**config.mk**
```make
export PLATFORM = ihp-sg13g2
export DESIGN_NAME = pe_store_sequencer
export DESIGN_NICKNAME = d
export VERILOG_FILES = /design/src/rtl/pe_store_pkg.sv /design/src/rtl/pe_scan_counter.sv /design/src/rtl/pe_store_sequencer.sv
export SDC_FILE = /design/constraint.sdc
export NUM_CORES = 1
export LEC_CHECK = 0
export BUFFER_PORTS_ARGS = -buffer_cell sg13g2_buf_2
export CORE_MARGIN = 30
export CORE_UTILIZATION = 40
export DETAILED_ROUTE_END_ITERATION = 7
export GPL_TIMING_DRIVEN = 0
export SYNTH_ARGS = -nofsm -noshare
export SYNTH_HDL_FRONTEND = slang
export SYNTH_SLANG_ARGS = --single-unit
```
**constraint.sdc**
```tcl
create_clock -name CLK -period 3.6 [get_ports CLK]
set_input_delay 0 -clock CLK [delete_from_list [all_inputs] [get_ports CLK]]
set_output_delay 0 -clock CLK [all_outputs]
set_load 0.02 [all_outputs]
```
**src/rtl/pe_store_pkg.sv**
```systemverilog
// Shared opcodes, FSM state encoding and control words for the PE local-store sequencer.
package pe_store_pkg;

    localparam logic [2:0] OP_INIT      = 3'b000;
    localparam logic [2:0] OP_HOLD      = 3'b001;
    localparam logic [2:0] OP_INCR      = 3'b010;
    localparam logic [2:0] OP_JUMP      = 3'b011;
    localparam logic [2:0] OP_SET_K_ROW = 3'b100;
    localparam logic [2:0] OP_SET_K_COL = 3'b101;
    localparam logic [2:0] OP_SET_N_ROW = 3'b110;
    localparam logic [2:0] OP_SET_N_COL = 3'b111;

    localparam logic [5:0] CTRL_IDLE = 6'b001001;

    typedef enum logic [2:0] {
        S_IDLE,
        S_INIT,
        S_SKR,
        S_SKC,
        S_SNR,
        S_SNC,
        S_SCAN,
        S_DONE
    } state_t;

    // Kernel and neuron halves always carry the same opcode.
    function automatic logic [5:0] ctrl_word(input logic [2:0] op);
        return {op, op};
    endfunction

endpackage

```
**src/rtl/pe_scan_counter.sv**
```systemverilog
// R x C row/column element counter with clear/advance and last-column/last-element flags.
module pe_scan_counter #(
    parameter int unsigned A = 7
) (
    input  logic         i_clk,
    input  logic         i_rst_n,
    input  logic         i_clear,
    input  logic         i_advance,
    input  logic [A-1:0] i_rows,
    input  logic [A-1:0] i_cols,
    output logic [A-1:0] o_row,
    output logic [A-1:0] o_col,
    output logic         o_last_col,
    output logic         o_last_elem
);

    logic [A-1:0] r_row;
    logic [A-1:0] r_col;

    always_ff @(posedge i_clk or negedge i_rst_n) begin
        if (!i_rst_n) begin
            r_row <= '0;
            r_col <= '0;
        end else if (i_clear) begin
            r_row <= '0;
            r_col <= '0;
        end else if (i_advance) begin
            if (o_last_col) begin
                r_col <= '0;
                r_row <= r_row + A'(1);
            end else begin
                r_col <= r_col + A'(1);
            end
        end
    end

    assign o_row       = r_row;
    assign o_col       = r_col;
    assign o_last_col  = (r_col == i_cols - A'(1));
    assign o_last_elem = o_last_col && (r_row == i_rows - A'(1));

endmodule

```
**src/rtl/pe_store_sequencer.sv**
```systemverilog
// Per-PE local-store sequencer: pointer init, offset load, R x C window scan, done.
// Optional stallCycles counter enabled by defining PE_SEQ_STALL_CNT_EN.
module pe_store_sequencer
    import pe_store_pkg::*;
#(
    parameter int unsigned depth = 2,
    parameter int unsigned A     = 7
) (
    input  logic             CLK,
    input  logic             RSTN,
    input  logic             start,
    input  logic             stall,
    input  logic [A-1:0]     numRows,
    input  logic [A-1:0]     numCols,
    input  logic [depth-1:0] kRowOff,
    input  logic [depth-1:0] kColOff,
    input  logic [depth-1:0] nRowOff,
    input  logic [depth-1:0] nColOff,
    output logic [5:0]       controlSignal,
    output logic [depth-1:0] initSettings,
    output logic             busy,
    output logic             done,
    output logic             macValid,
    output logic [A-1:0]     rowIdx,
    output logic [A-1:0]     colIdx
`ifdef PE_SEQ_STALL_CNT_EN
    ,
    output logic [15:0]      stallCycles
`endif
);

    state_t           r_state;
    logic [A-1:0]     r_rows;
    logic [A-1:0]     r_cols;
    logic [depth-1:0] r_k_row_off;
    logic [depth-1:0] r_k_col_off;
    logic [depth-1:0] r_n_row_off;
    logic [depth-1:0] r_n_col_off;

    logic             w_clear;
    logic             w_advance;
    logic             w_last_col;
    logic             w_last_elem;
    logic [A-1:0]     w_row;
    logic [A-1:0]     w_col;

    // Counter is cleared on the SNC edge so element (0,0) appears with the first SCAN cycle.
    assign w_clear   = (r_state == S_SNC);
    assign w_advance = (r_state == S_SCAN) && !stall && !w_last_elem;

    pe_scan_counter #(
        .A(A)
    ) u_scan (
        .i_clk       (CLK),
        .i_rst_n     (RSTN),
        .i_clear     (w_clear),
        .i_advance   (w_advance),
        .i_rows      (r_rows),
        .i_cols      (r_cols),
        .o_row       (w_row),
        .o_col       (w_col),
        .o_last_col  (w_last_col),
        .o_last_elem (w_last_elem)
    );

    assign rowIdx = w_row;
    assign colIdx = w_col;

    always_ff @(posedge CLK or negedge RSTN) begin
        if (!RSTN) begin
            r_state       <= S_IDLE;
            controlSignal <= CTRL_IDLE;
            initSettings  <= '0;
            busy          <= 1'b0;
            done          <= 1'b0;
            macValid      <= 1'b0;
            r_rows        <= '0;
            r_cols        <= '0;
            r_k_row_off   <= '0;
            r_k_col_off   <= '0;
            r_n_row_off   <= '0;
            r_n_col_off   <= '0;
        end else begin
            controlSignal <= CTRL_IDLE;
            initSettings  <= '0;
            done          <= 1'b0;
            macValid      <= 1'b0;
            unique case (r_state)
                S_IDLE: begin
                    if (start) begin
                        r_rows        <= numRows;
                        r_cols        <= numCols;
                        r_k_row_off   <= kRowOff;
                        r_k_col_off   <= kColOff;
                        r_n_row_off   <= nRowOff;
                        r_n_col_off   <= nColOff;
                        busy          <= 1'b1;
                        controlSignal <= ctrl_word(OP_INIT);
                        r_state       <= S_INIT;
                    end
                end
                S_INIT: begin
                    controlSignal <= ctrl_word(OP_SET_K_ROW);
                    initSettings  <= r_k_row_off;
                    r_state       <= S_SKR;
                end
                S_SKR: begin
                    controlSignal <= ctrl_word(OP_SET_K_COL);
                    initSettings  <= r_k_col_off;
                    r_state       <= S_SKC;
                end
                S_SKC: begin
                    controlSignal <= ctrl_word(OP_SET_N_ROW);
                    initSettings  <= r_n_row_off;
                    r_state       <= S_SNR;
                end
                S_SNR: begin
                    controlSignal <= ctrl_word(OP_SET_N_COL);
                    initSettings  <= r_n_col_off;
                    r_state       <= S_SNC;
                end
                S_SNC: begin
                    if (r_rows != '0 && r_cols != '0) begin
                        macValid <= 1'b1;
                        r_state  <= S_SCAN;
                    end else begin
                        done    <= 1'b1;
                        r_state <= S_DONE;
                    end
                end
                S_SCAN: begin
                    // Outputs describe the element the pointers reach at the next falling edge.
                    if (!stall) begin
                        if (w_last_elem) begin
                            done    <= 1'b1;
                            r_state <= S_DONE;
                        end else begin
                            macValid      <= 1'b1;
                            controlSignal <= ctrl_word(w_last_col ? OP_JUMP : OP_INCR);
                        end
                    end
                end
                S_DONE: begin
                    busy    <= 1'b0;
                    r_state <= S_IDLE;
                end
                default: begin
                    busy    <= 1'b0;
                    r_state <= S_IDLE;
                end
            endcase
        end
    end

`ifdef PE_SEQ_STALL_CNT_EN
    always_ff @(posedge CLK or negedge RSTN) begin
        if (!RSTN) begin
            stallCycles <= '0;
        end else if (r_state == S_IDLE && start) begin
            stallCycles <= '0;
        end else if (r_state == S_SCAN && stall && stallCycles != 16'hFFFF) begin
            stallCycles <= stallCycles + 16'd1;
        end
    end
`endif

endmodule

```
### Yosys cells after proc, flatten, opt, wreduce, memory -nomap -nowiden

Cells that the tools add are included.

* reduce and logical (&&, ||, !) cells: 16
* mux-type cells: 27
* add/sub/neg operators: 4
* eq/ne operators: 12

Operator list (number)
* 7-bit 2-to-1 mux: 6
* 6-bit case mux with 6 select lines: 1
* 3-bit case mux with 8 select lines: 1
* 7-bit by 1-bit adder with 7-bit output, second input constant: 2
* 7-bit == test: 2
* 7-bit nonzero test: 2
* 7-bit by 1-bit subtractor with 7-bit output, second input constant: 2
* 3-bit == test, second input constant: 4
* 5-bit 2-to-1 mux: 2
* 1-bit 2-to-1 mux: 9
* 3-bit 2-to-1 mux: 3
* 2-bit case mux with 4 select lines: 1
* 3-bit by 2-bit == test with 1-bit output, second input constant: 2
* 2-bit != test, second input constant: 3
* 1-bit case mux with 2 select lines: 3
* 2-bit AND reduction: 3
* 2-bit nonzero test: 3
* 1-bit logical AND: 4
* 4-bit 2-to-1 mux: 1
* 3-bit by 1-bit == test with 1-bit output, second input constant: 1
* 3-bit zero test: 1
* 3-bit AND reduction: 1
* 1-bit zero test: 2

* output and inout port bits: 25
* flip-flop bits (word level): 50
* input port bits: 26

### Logic depth before layout (Yosys ltp)

Gate-level depths: netlist (run 1).

* depth in word-level cells: 7
* mapped depth: 10

### By module

From an unflattened synthesis (run 1), not the netlist that was laid out.

* cell total of the unflattened synthesis: 245
* area total of the unflattened synthesis: 4633.8 µm²

Modules (own cells, without submodules)
* pe_store_sequencer: area each 2629.0 µm², cells each 108, sequential area each 1616.6 µm², times used 1
* pe_scan_counter: area each 2004.8 µm², cells each 137, sequential area each 685.8 µm², times used 1

### Worst setup path after synthesis (run 1)

No wires, ideal clock.

* path type: reg-to-reg
* start: reg u_scan.r_col[6] (netlist: u_scan.o_col[6])
* end: reg u_scan.r_row[4] (netlist: u_scan.o_row[4])
* data arrival time: 1.382 ns
* slack: 2.093 ns
* required time: 3.475 ns
* buffers on the path: 2
* stages on the path, launching flop included: 10
* library setup time: 0.125 ns
* cell sequence: dfrbpq_1 xor2_1 and4_1 o21ai_1 a221oi_1 buf_2 nand3b_1 buf_4 or3_1 a21oi_2

* cells in the longest elaborated chain, start to end: 6

Ends and longest elaborated chain
* start, declared: line pe_scan_counter.sv:18 `logic [A-1:0] r_col;`
* start signal, assigned: line pe_scan_counter.sv:32 `r_col <= r_col + A'(1);`
* 7-bit == test (*): line pe_scan_counter.sv:39 `assign o_last_col = (r_col == i_cols - A'(1));`
* 1-bit logical AND: line pe_scan_counter.sv:40 `assign o_last_elem = o_last_col && (r_row == i_rows - A'(1));`
* 1-bit zero test: line pe_store_sequencer.sv:49 `assign w_advance = (r_state == S_SCAN) && !stall && !w_last_elem;`
* 1-bit logical AND: line pe_store_sequencer.sv:49
* 2-bit nonzero test (no source line)
* 2-bit AND reduction (no source line) (*)
* end signal, assigned: line pe_scan_counter.sv:30 `r_row <= r_row + A'(1);`
* end, declared: line pe_scan_counter.sv:17 `logic [A-1:0] r_row;`

Mark *: on every way between the ends. The rest lies on a longest branch, timed or not.
A chain may end at the register's enable or synchronous reset.

### Worst setup path in the final report (run 1)

* start: reg u_scan.r_col[0] (netlist: u_scan.o_col[0])
* end: reg u_scan.r_row[4] (netlist: u_scan.o_row[4])

Same word-level chain as after synthesis.

==> results of run 1 <==
## power groups by stage
stage / sequential (mW) / clock, mW / combinational (mW)
3_3_place_gp: 1.07 / 0 / 0.530
2_1_floorplan: 1.07 / 0 / 0.390
5_1_grt: 1.07 / 0.232 / 0.641
4_1_cts: 1.06 / 0.211 / 0.591
6_report: 1.05 / 0.204 / 0.582
3_5_place_dp: 1.07 / 0 / 0.572
## worst max-delay path, stage by stage, from the launching register on
cell	delay (ns)
dfrbpq_1	0.19
buf_2	0.08
buf_1	0.16
nor2b_1	0.14
a22oi_1	0.08
or2_1	0.11
a221oi_1	0.12
buf_2	0.11
buf_1	0.15
nand3b_1	0.21
buf_4	0.14
buf_1	0.14
or3_1	0.18
a21oi_2	0.06
## flip-flops by register name, indices dropped and copies added (netlist names)
| signal | flops |
|---|---|
| done | 1 |
| controlSignal | 3 |
| initSettings | 2 |
| r_state | 3 |
| u_scan.o_row | 7 |
| r_k_col_off | 2 |
| u_scan.o_col | 7 |
| r_n_row_off | 2 |
| r_n_col_off | 2 |
| r_rows | 7 |
| r_cols | 7 |
| macValid | 1 |
| busy | 1 |
| r_k_row_off | 2 |
## cell type report
cell class | count | area, um2
buffer | 13 | 105.2
clock buffer | 9 | 130.6
clock inverter | 1 | 5.443
fill | 653 | 5574
inverter | 12 | 65.32
multi-input combinational | 180 | 2061
sequential | 47 | 2302
timing repair buffer | 93 | 983.4
## routing by layer
metal   vias up  global-route usage, %  share of wire [%]
Metal5        -                      0                  0
Metal4        0                      0                1.7
Metal3       31                  6.972                 42
Metal2      923                  12.27                 56
Metal1     1130                      -                  -
## placed cells by master, fill, tap and decap left out, drive strengths merged
cell / n
or4: 1
mux2: 28
nand3b: 5
nand4: 3
inv: 13
a21oi: 17
or2: 7
nor2: 13
and4: 1
nand3: 9
nand2: 17
a221oi: 4
dlygate4sd3: 24
xnor2: 7
and2: 4
nor2b: 10
xor2: 5
nor4: 4
o21ai: 17
a21o: 6
nand2b: 4
nor3: 6
buf: 91
or3: 8
a22oi: 4
dfrbpq: 47
## kinds of logic (layout without fill, tap and decap cells)
kind of cell,count (synthesis),in the layout,share of synthesized area [%]
compound gates,48,48,10.84
xor+xnor,12,12,3.842
buf+inv,25,128,3.762
flops,47,47,50.78
mux,28,28,11.24
simple gates,92,92,19.53
## stage by stage
step	hold slack, ns	power [mW]	setup WS (ns)
after floorplan	0.09701	1.456	2.093
after global placement	0.1915	1.598	1.901
after detailed placement	0.1886	1.638	1.610
after CTS	0.03299	1.859	1.588
after global routing	0.03836	1.945	1.423
final	0.04804	1.841	1.599
## timing repair
item                      in CTS  in global routing
hold endpoints to repair      24                  0
setup buffers                  0                  0
hold buffers                  24                  0
## worst min path at each step
stage / start / endpoint / slack (ns) / depth (start not counted)
after global routing: stall / done / 0.04 / 4
after floorplan: RSTN / busy / 0.1 / 0
after CTS: stall / done / 0.03 / 4
after global placement: kRowOff[0] / r_k_row_off[0] / 0.19 / 2
final: stall / done / 0.05 / 4
after detailed placement: RSTN / u_scan.o_col[6] / 0.19 / 1
==> summary.md, run 1 <==
| Metric | Value |
|---|---|
| Status | `finished, final reports clean` |
| Routed wl Metal3 | `3893 um` |
| Ant. Diodes | `0` |
| Max Cap Violations | `0` |
| Rows | `28` |
| Max-fanout violation count | `0` |
| Die area | `27,710 um2` |
| Net Sw Power | `482.0 uW` |
| Clk Latency, worst-skew pair | `0.23 ns` |
| Global-route wire length before repair | `14,530 um` |
| Post-layout util | `50.36%` |
| RR Startpoint | `u_scan.o_col[0]` |
| Endpoint class of the critical path | `register` |
| Worst Reg-to-Reg Cells | `13` |
| Largest area contributor in the netlist | `dfrbpq_1` |
| Final worst path period share | `55.59%` |
| Total Nets Final | `382` |
| Crit-path max FO | `8` |
| Overall routed net length | `9265 um` |
| Vias in the first global route | `2,134` |
| Drt wl/cell | `26.10 um` |
| Synth top cells by count | `dfrbpq_1, mux2_1, nand2_1, o21ai_1, a21oi_1` |
| Count of final hold-check violations | `0` |
| Grt total ovfl | `0` |
| Fmax | `499.7 MHz` |
| CP Data Arrival Time | `2.11 ns` |
| Htree depth | `3` |
| Longest Clk Path Bufs | `2` |
| Initial antenna violation count | `0` |
| Crit Path Class | `register to register` |
| Post-route minimum period | `2.001 ns` |
| Post-Layout Cell Count | `355` |
| R2r setup slk | `1.60 ns` |
| Syn Area/Cell | `17.99 um2` |
| DRC Markers | `0` |
| Largest net degree at the start of global routing | `9` |
| Seq/Total Area, Yosys | `50.78%` |
| Slew @ Worst Pin | `0.2729 ns` |
| Distinct cell type count after synthesis | `33` |
| Final TNS setup | `0 ns` |
| Clock skew | `0.005669 ns` |
| CTS clk-pin slew, worst paths | `0.05 ns` |
| Vias | `2,084` |
| RSZ-0062 raised after global routing | `no` |
| # IOs | `51` |
| Clock Tree Root | `buf_4` |
| Ranking of synthesized cells by area | `dfrbpq_1, mux2_1, o21ai_1` |
| Power Density | `325.7 nW/um2` |
| Gr usage total | `4.659%` |
| Initial Util | `40.38%` |
| Critical path launch point type | `register` |
| Int Pwr | `1.359 mW` |
| Placer Congestion | `0.4977` |
| Post-synth net total | `278` |
| WL Metal2 | `5210 um` |
| Final setup vio count | `0` |
| Port-buffer cells | `50` |
| Cells after synthesis | `252` |
| CTS resizes | `0` |
| Yosys warns | `1` |
| Die Height | `166.5 um` |
| Worst Hold Class | `input pin to register` |
| TritonCTS buffer count | `9` |
| Comb power frac | `31.6%` |
| Worst setup path end | `u_scan.o_row[4]` |
| Relative slew margins | `89.12%` |
| Critical Path Source | `u_scan.o_col[0]` |
| Post-route cell area | `5654 um2` |
| Placed cell areas | `5126 um2` |
| Cell with the most instances after synthesis | `dfrbpq_1` |
| Pleak | `380.9 nW` |
| TritonCTS clock tree | `built` |
| Cell Area, Synth | `4534 um2` |
| N_taps | `0` |
| Peak supply drop | `3255 uV` |
| Cells after DPL | `321` |
| Fraction of layout cells with a size suffix above 1 | `19.72%` |
| Yosys reg bits | `47` |
| Net Sw Frac | `26.18%` |
| Metal4 wire length | `162 um` |
| Vias/cell | `5.870` |
| Antenna viol nets, final | `0` |
| Initial DRC count | `87` |
| Drt pass-1 iters | `4` |
| RR Endpoint | `u_scan.o_row[4]` |
| Clk sink count | `47` |
| Core ar. | `11,230 um2` |
| Worst Path Required | `3.71 ns` |
| Predominant post-synthesis flop cell | `dfrbpq_1` |
| Clock Power Share | `11.1%` |
| Die width | `166.5 um` |
| Reg power frac | `57.3%` |
| Post-synth top area share | `50.78%` |
| DP HPWL | `7328 um` |
| Final Max Tran Viols | `0` |
| Area Growth Syn to Fin | `24.69%` |
No activity file was read; power rests on OpenSTA's default activity.
==> run 2, diff against run 1 <==
==> constraint.sdc (replaced) <==
create_clock -name CLK -period 1.6 [get_ports CLK]
set_input_delay 0 -clock CLK [delete_from_list [all_inputs] [get_ports CLK]]
set_output_delay 0 -clock CLK [all_outputs]
set_load 0.02 [all_outputs]
==> run 2 against run 1 <==
  * Fmax is 24% higher
  * Wire length is 3.1% higher
  * Final cell count is 5.1% higher
  * Sequential share of layout area is 1.1 points lower
  * Clock-buffer cell count stayed put
  * Clock skew hardly changed
  * The flow now finishes with violations (setup timing)
  * Critical path depth is 3 lower
  * Cell area is 3.5% higher
  * Sequential power is 120% higher
  * Via count is 4.0% higher
==> summary.md, run 2 (synthesized netlist as in run 1, its figures left out) <==
| Metric | Value |
|---|---|
| Status | `finished with violations` |
| Failing checks | `setup timing` |
| Most common cell after layout, fill and taps aside | `buf_2` |
| Placer Congestion | `0.4977 (unchanged)` |
| Die area | `27,710 um2 (unchanged)` |
| # IOs | `51 (unchanged)` |
| Max Cap Violations | `0 (unchanged)` |
| Max-fanout violation count | `0 (unchanged)` |
| Relative slew margins | `88.30% (-0.81 points)` |
| Fmax | `617.5 MHz (+24%)` |
| Fraction of layout cells with a size suffix above 1 | `23.59% (+3.9 points)` |
| Clock skew | `0.005851 ns (+0.0001816 ns)` |
| Grt total ovfl | `0 (unchanged)` |
| Clock Tree Root | `buf_4` |
| Clk Latency, worst-skew pair | `0.23 ns (about the same)` |
| CTS clk-pin slew, worst paths | `0.05 ns (about the same)` |
| Critical path launch point type | `register` |
| Post-route cell area | `5850 um2 (+3.5%)` |
| Vias | `2,167 (+4.0%)` |
| DRC Markers | `0 (unchanged)` |
| TritonCTS buffer count | `9 (unchanged)` |
| Crit Path Class | `register to register` |
| Die Height | `166.5 um (unchanged)` |
| CP Data Arrival Time | `1.73 ns (-0.38 ns)` |
| Power, Total | `4.220 mW (+130%)` |
| Total Nets Final | `400 (+4.7%)` |
| Pleak | `370.6 nW (-2.7%)` |
| Post-layout util | `52.10% (+1.7 points)` |
| Initial DRC count | `94 (+8.0%)` |
| RSZ-0062 raised after global routing | `yes` |
| Worst Path Required | `1.71 ns (-2.00 ns)` |
| Final Max Tran Viols | `0 (unchanged)` |
| Rows | `28 (unchanged)` |
| Gr usage total | `4.756% (+0.098 points)` |
| Overall routed net length | `9554 um (+3.1%)` |
| Commonest cells after routing, fill and taps aside | `buf_2, buf_1, dfrbpq_1, mux2_1, dlygate4sd3_1` |
| Final worst slack | `-0.01934 ns (-1.618 ns)` |
| Longest Clk Path Bufs | `2 (unchanged)` |
| N_taps | `0 (unchanged)` |
| Core ar. | `11,230 um2 (unchanged)` |
| Endpoint class of the critical path | `register` |
| Antenna viol nets, final | `0 (unchanged)` |
| Crit-path max FO | `8 (unchanged)` |
| Htree depth | `3 (unchanged)` |
| Placed cell areas | `5126 um2 (unchanged)` |
| Slew @ Worst Pin | `0.2933 ns (+0.02040 ns)` |
| Drt pass-1 iters | `4 (unchanged)` |
| DP HPWL | `7328 um (unchanged)` |
| Clk sink count | `47 (unchanged)` |
| Largest net degree at the start of global routing | `9 (unchanged)` |
| Worst Hold Class | `input pin to register` |
| Ant. Diodes | `0 (unchanged)` |
| Port-buffer cells | `50 (unchanged)` |
| Initial antenna violation count | `0 (unchanged)` |
| Peak supply drop | `7346 uV (+130%)` |
| TritonCTS clock tree | `built` |
| Final worst path period share | `101.2% (+46 points)` |
| Power Density | `721.5 nW/um2 (+120%)` |
| Count of final hold-check violations | `0 (unchanged)` |
| Vias in the first global route | `2,182 (+2.2%)` |
| Drt wl/cell | `25.61 um (-1.9%)` |
| Global-route wire length before repair | `14,890 um (+2.5%)` |
| Initial Util | `40.38% (unchanged)` |
| Final setup vio count | `1 (+1)` |
| Area Growth Syn to Fin | `29.01%` |
| Vias/cell | `5.810 (-1.0%)` |
| Post-route minimum period | `1.619 ns (-0.3818 ns)` |
| Die width | `166.5 um (unchanged)` |
## run 2: cell type report
type                            count  area (um2)
Buffer                             13       105.2
Clock buffer                        9       130.6
Fill cell                         647        5378
Multi-Input combinational cell    180        2081
Inverter                           12       65.32
Clock inverter                      1       5.443
Timing Repair Buffer              111        1147
Sequential cell                    47        2315
## run 2: timing repair
action                                  in CTS  in global routing
endpoints found under the hold margin       24                  0
pin swaps                                    5                  7
gates cloned                                 0                  0
setup buffers                               11                  8
resized for setup                           15                  9
hold buffers                                24                  0
endpoints found under the setup margin      32                 24
## run 2: metal layers
layer,share of wire [%],up-vias,track usage [%],routed length [um]
Metal4,1.2,0,0,119
Metal3,41,27,6.997,3961
Metal2,57,975,12.68,5473
Metal5,0,-,0,0
Metal1,-,1165,-,-
## run 2: report_power, final
part | internal [mW] | total, mW | switching (mW)
clock network | 0.209 | 0.461 | 0.252
logic | 0.727 | 1.40 | 0.669
registers | 2.18 | 2.36 | 0.186
total | 3.11 | 4.22 | 1.11
## run 2: stage by stage
stage	worst slack, ns	setup TNS (ns)	instances	hold slack (ns)
2_1_floorplan	0.09316	0	252	0.09701
3_3_place_gp	-0.09858	-0.3914	302	0.1915
5_1_grt	-0.1152	-0.6224	373	0.03986
4_1_cts	-0.04545	-0.2101	366	0.03323
3_5_place_dp	-0.3905	-2.798	321	0.1886
6_report	-0.01934	-0.01934	373	0.05294
## run 2: worst paths after layout
check,startpoint,end,slack [ns],cells after the start
worst max-delay path,r_cols[2],u_scan.o_row[4],-0.02,10
worst min-delay path,stall,done,0.05,4
worst max register to register,r_cols[2],u_scan.o_row[4],-0.02,10
worst min register to register,u_scan.o_row[0],u_scan.o_row[0],0.29,1
max in group asynchronous,RSTN,initSettings[1],0.48,5
min in group asynchronous,RSTN,u_scan.o_col[6],0.31,2
## run 2: worst max-delay path, stage by stage (launching register included)
cell	delay (ns)
dfrbpq_2	0.19
or4_1	0.23
mux2_1	0.15
nand3b_1	0.10
a221oi_1	0.15
buf_2	0.13
nand3b_1	0.13
buf_4	0.12
buf_8	0.08
or3_1	0.15
a21oi_2	0.06
==> run 3, diff against run 2 <==
--- a/config.mk
+++ b/config.mk
@@ -10,6 +10,7 @@
 export CORE_UTILIZATION = 40
 export DETAILED_ROUTE_END_ITERATION = 7
 export GPL_TIMING_DRIVEN = 0
+export SKIP_CTS_REPAIR_TIMING = 1
 export SYNTH_ARGS = -nofsm -noshare
 export SYNTH_HDL_FRONTEND = slang
 export SYNTH_SLANG_ARGS = --single-unit
==> run 3 against run 2 <==
  * The flow still finishes with violations (setup timing)
  * Clock power is essentially flat
  * Clock-buffer cell count stayed put
  * Critical path depth grew 1
  * Global-route usage down 0.20 points
  * Via count down 0.18%
  * Sequential share of layout area decreased by 0.31 points
  * Critical path type unchanged
  * Critical endpoint is now u_scan.o_row[2]
  * Highest routed layer unchanged
==> summary.md, run 3 (synthesized netlist as in run 1, its figures left out) <==
| Metric | Value |
|---|---|
| TritonCTS buffer count | `9 (unchanged)` |
| Power Density | `721.8 nW/um2 (about the same)` |
| Global-route wire length before repair | `14,080 um (-5.5%)` |
| Relative slew margins | `88.70% (+0.39 points)` |
| Htree depth | `3 (unchanged)` |
| Cell-by-cell trace of the critical path | `or4_1 > mux2_1 > nand3b_1 > a221oi_1 > buf_2 > buf_8 > nand3b_1 > buf_4 > buf_8 > or3_1 > a21oi_2` |
| Cells after DPL | `321 (unchanged)` |
| CP Data Arrival Time | `1.81 ns (+0.08 ns)` |
| DP HPWL | `7328 um (unchanged)` |
| WHS | `0.04873 ns (-0.004206 ns)` |
| Gr usage total | `4.557% (-0.20 points)` |
| Ant. Diodes | `0 (unchanged)` |
| Die area | `27,710 um2 (unchanged)` |
| Commonest cells after routing, fill and taps aside | `buf_2, dfrbpq_1, buf_1, mux2_1, dlygate4sd3_1` |
| Clock Tree Root | `buf_4` |
| Reg power frac | `55.8% (-0.2 points)` |
| Net Sw Power | `1.118 mW (+0.88%)` |
| Fmax | `586.0 MHz (-5.1%)` |
| Status | `finished with violations` |
| Post-layout util | `52.39% (+0.29 points)` |
| # IOs | `51 (unchanged)` |
| CP peak stage delay | `0.23 ns (about the same)` |
| Clock skew | `0.005209 ns (-0.0006419 ns)` |
| Initial DRC count | `96 (+2.1%)` |
| Antenna viol nets, final | `0 (unchanged)` |
| Vias | `2,163 (-0.18%)` |
| Area Growth Syn to Fin | `29.73%` |
| Crit Path Class | `register to register` |
| Rows | `28 (unchanged)` |
| Clk sink count | `47 (unchanged)` |
| Post-route minimum period | `1.706 ns (+0.08700 ns)` |
| Initial Util | `40.38% (unchanged)` |
| Critical path launch point type | `register` |
| Final worst path period share | `106.6% (+5.4 points)` |
| Placer Congestion | `0.4977 (unchanged)` |
| Failing checks | `setup timing` |
| Largest net degree at the start of global routing | `9 (unchanged)` |
| Vias/cell | `5.783 (-0.45%)` |
| Clock Power Share | `10.8% (about the same)` |
| Total Nets Final | `401 (+0.25%)` |
| Overall routed net length | `9511 um (-0.45%)` |
| Int Pwr | `3.127 mW (+0.49%)` |
| Power, Total | `4.246 mW (+0.60%)` |
| Worst Hold Class | `input pin to register` |
| Final Max Tran Viols | `0 (unchanged)` |
| Peak supply drop | `8132 uV (+11%)` |
| Post-Layout Cell Count | `374 (+0.27%)` |
| Initial antenna violation count | `0 (unchanged)` |
| Vias in the first global route | `2,040 (-6.5%)` |
| Crit-path slowest cell | `or4_1` |
| Worst Path Required | `1.71 ns (about the same)` |
| RSZ-0062 raised after global routing | `yes` |
| Endpoint class of the critical path | `register` |
| Crit-path max FO | `8 (unchanged)` |
| CTS clk-pin slew, worst paths | `0.04 ns (about the same)` |
| DRC Markers | `0 (unchanged)` |
| Drt wl/cell | `25.43 um (-0.72%)` |
| Pleak | `372.4 nW (+0.48%)` |
| TritonCTS clock tree | `built` |
| Final setup vio count | `11 (+10)` |
| Die width | `166.5 um (unchanged)` |
| Longest Clk Path Bufs | `2 (unchanged)` |
| Comb power frac | `33.4% (+0.3 points)` |
| Drt pass-1 iters | `4 (unchanged)` |
| Fraction of layout cells with a size suffix above 1 | `24.06% (+0.47 points)` |
| Core ar. | `11,230 um2 (unchanged)` |
| Die Height | `166.5 um (unchanged)` |
| Port-buffer cells | `50 (unchanged)` |
| Final worst slack | `-0.1063 ns (-0.08700 ns)` |
| Max Cap Violations | `0 (unchanged)` |
| Net Sw Frac | `26.33% (+0.075 points)` |
| Most common cell after layout, fill and taps aside | `buf_2` |
| Grt total ovfl | `0 (unchanged)` |
| Max-fanout violation count | `0 (unchanged)` |
| Clk Latency, worst-skew pair | `0.23 ns (about the same)` |
| Slew @ Worst Pin | `0.2834 ns (-0.009869 ns)` |
| Count of final hold-check violations | `0 (unchanged)` |
| N_taps | `0 (unchanged)` |
run 3: layout make-up:
cell class	instances	area (um2)
fill	632	5345
sequential	47	2310
multi-input combinational	180	2092
timing repair buffer	112	1172
clock buffer	9	130.6
buffer	13	105.2
inverter	12	67.13
clock inverter	1	5.443
run 3: path summary, 6_finish.rpt:
path | slack [ns] | end | startpoint | depth (start not counted)
setup / recovery | -0.11 | u_scan.o_row[2] | r_cols[3] | 11
hold / removal | 0.05 | done | stall | 4
setup reg to reg | -0.11 | u_scan.o_row[2] | r_cols[3] | 11
hold reg to reg | 0.29 | u_scan.o_row[0] | u_scan.o_row[0] | 1
max in group asynchronous | 0.48 | initSettings[1] | RSTN | 5
min in group asynchronous | 0.32 | u_scan.o_col[6] | RSTN | 2
run 3: per-stage QoR:
stage          cell area [um2]  worst slack [ns]  setup TNS, ns
2_1_floorplan             4534           0.09316              0
3_3_place_gp              4988          -0.09858        -0.3914
3_5_place_dp              5126           -0.3905         -2.798
4_1_cts                   5262           -0.4123         -3.705
5_1_grt                   5882           -0.1869         -1.798
6_report                  5882           -0.1063        -0.6420
run 3: power by group through the flow:
stage               sequential (mW)  combinational (mW)  clock [mW]
floorplan                      2.40               0.878           0
global placement               2.40                1.19           0
detailed placement             2.40                1.29           0
CTS                            2.38                1.29       0.475
global route                   2.41                1.55       0.520
finish                         2.37                1.42       0.458
run 3: critical path, delay by kind of cell (launching register included):
family | cells | cell delay, ns
simple gates | 4 | 0.60
flops | 1 | 0.19
buf+inv | 4 | 0.40
compound gates | 2 | 0.24
mux | 1 | 0.15
run 3: layer usage:
layer | GRT usage (%) | wire (um) | up-vias
Metal5 | 0 | 0 | -
Metal4 | 0 | 124 | 0
Metal3 | 6.885 | 3914 | 33
Metal2 | 11.92 | 5472 | 965
Metal1 | - | - | 1165
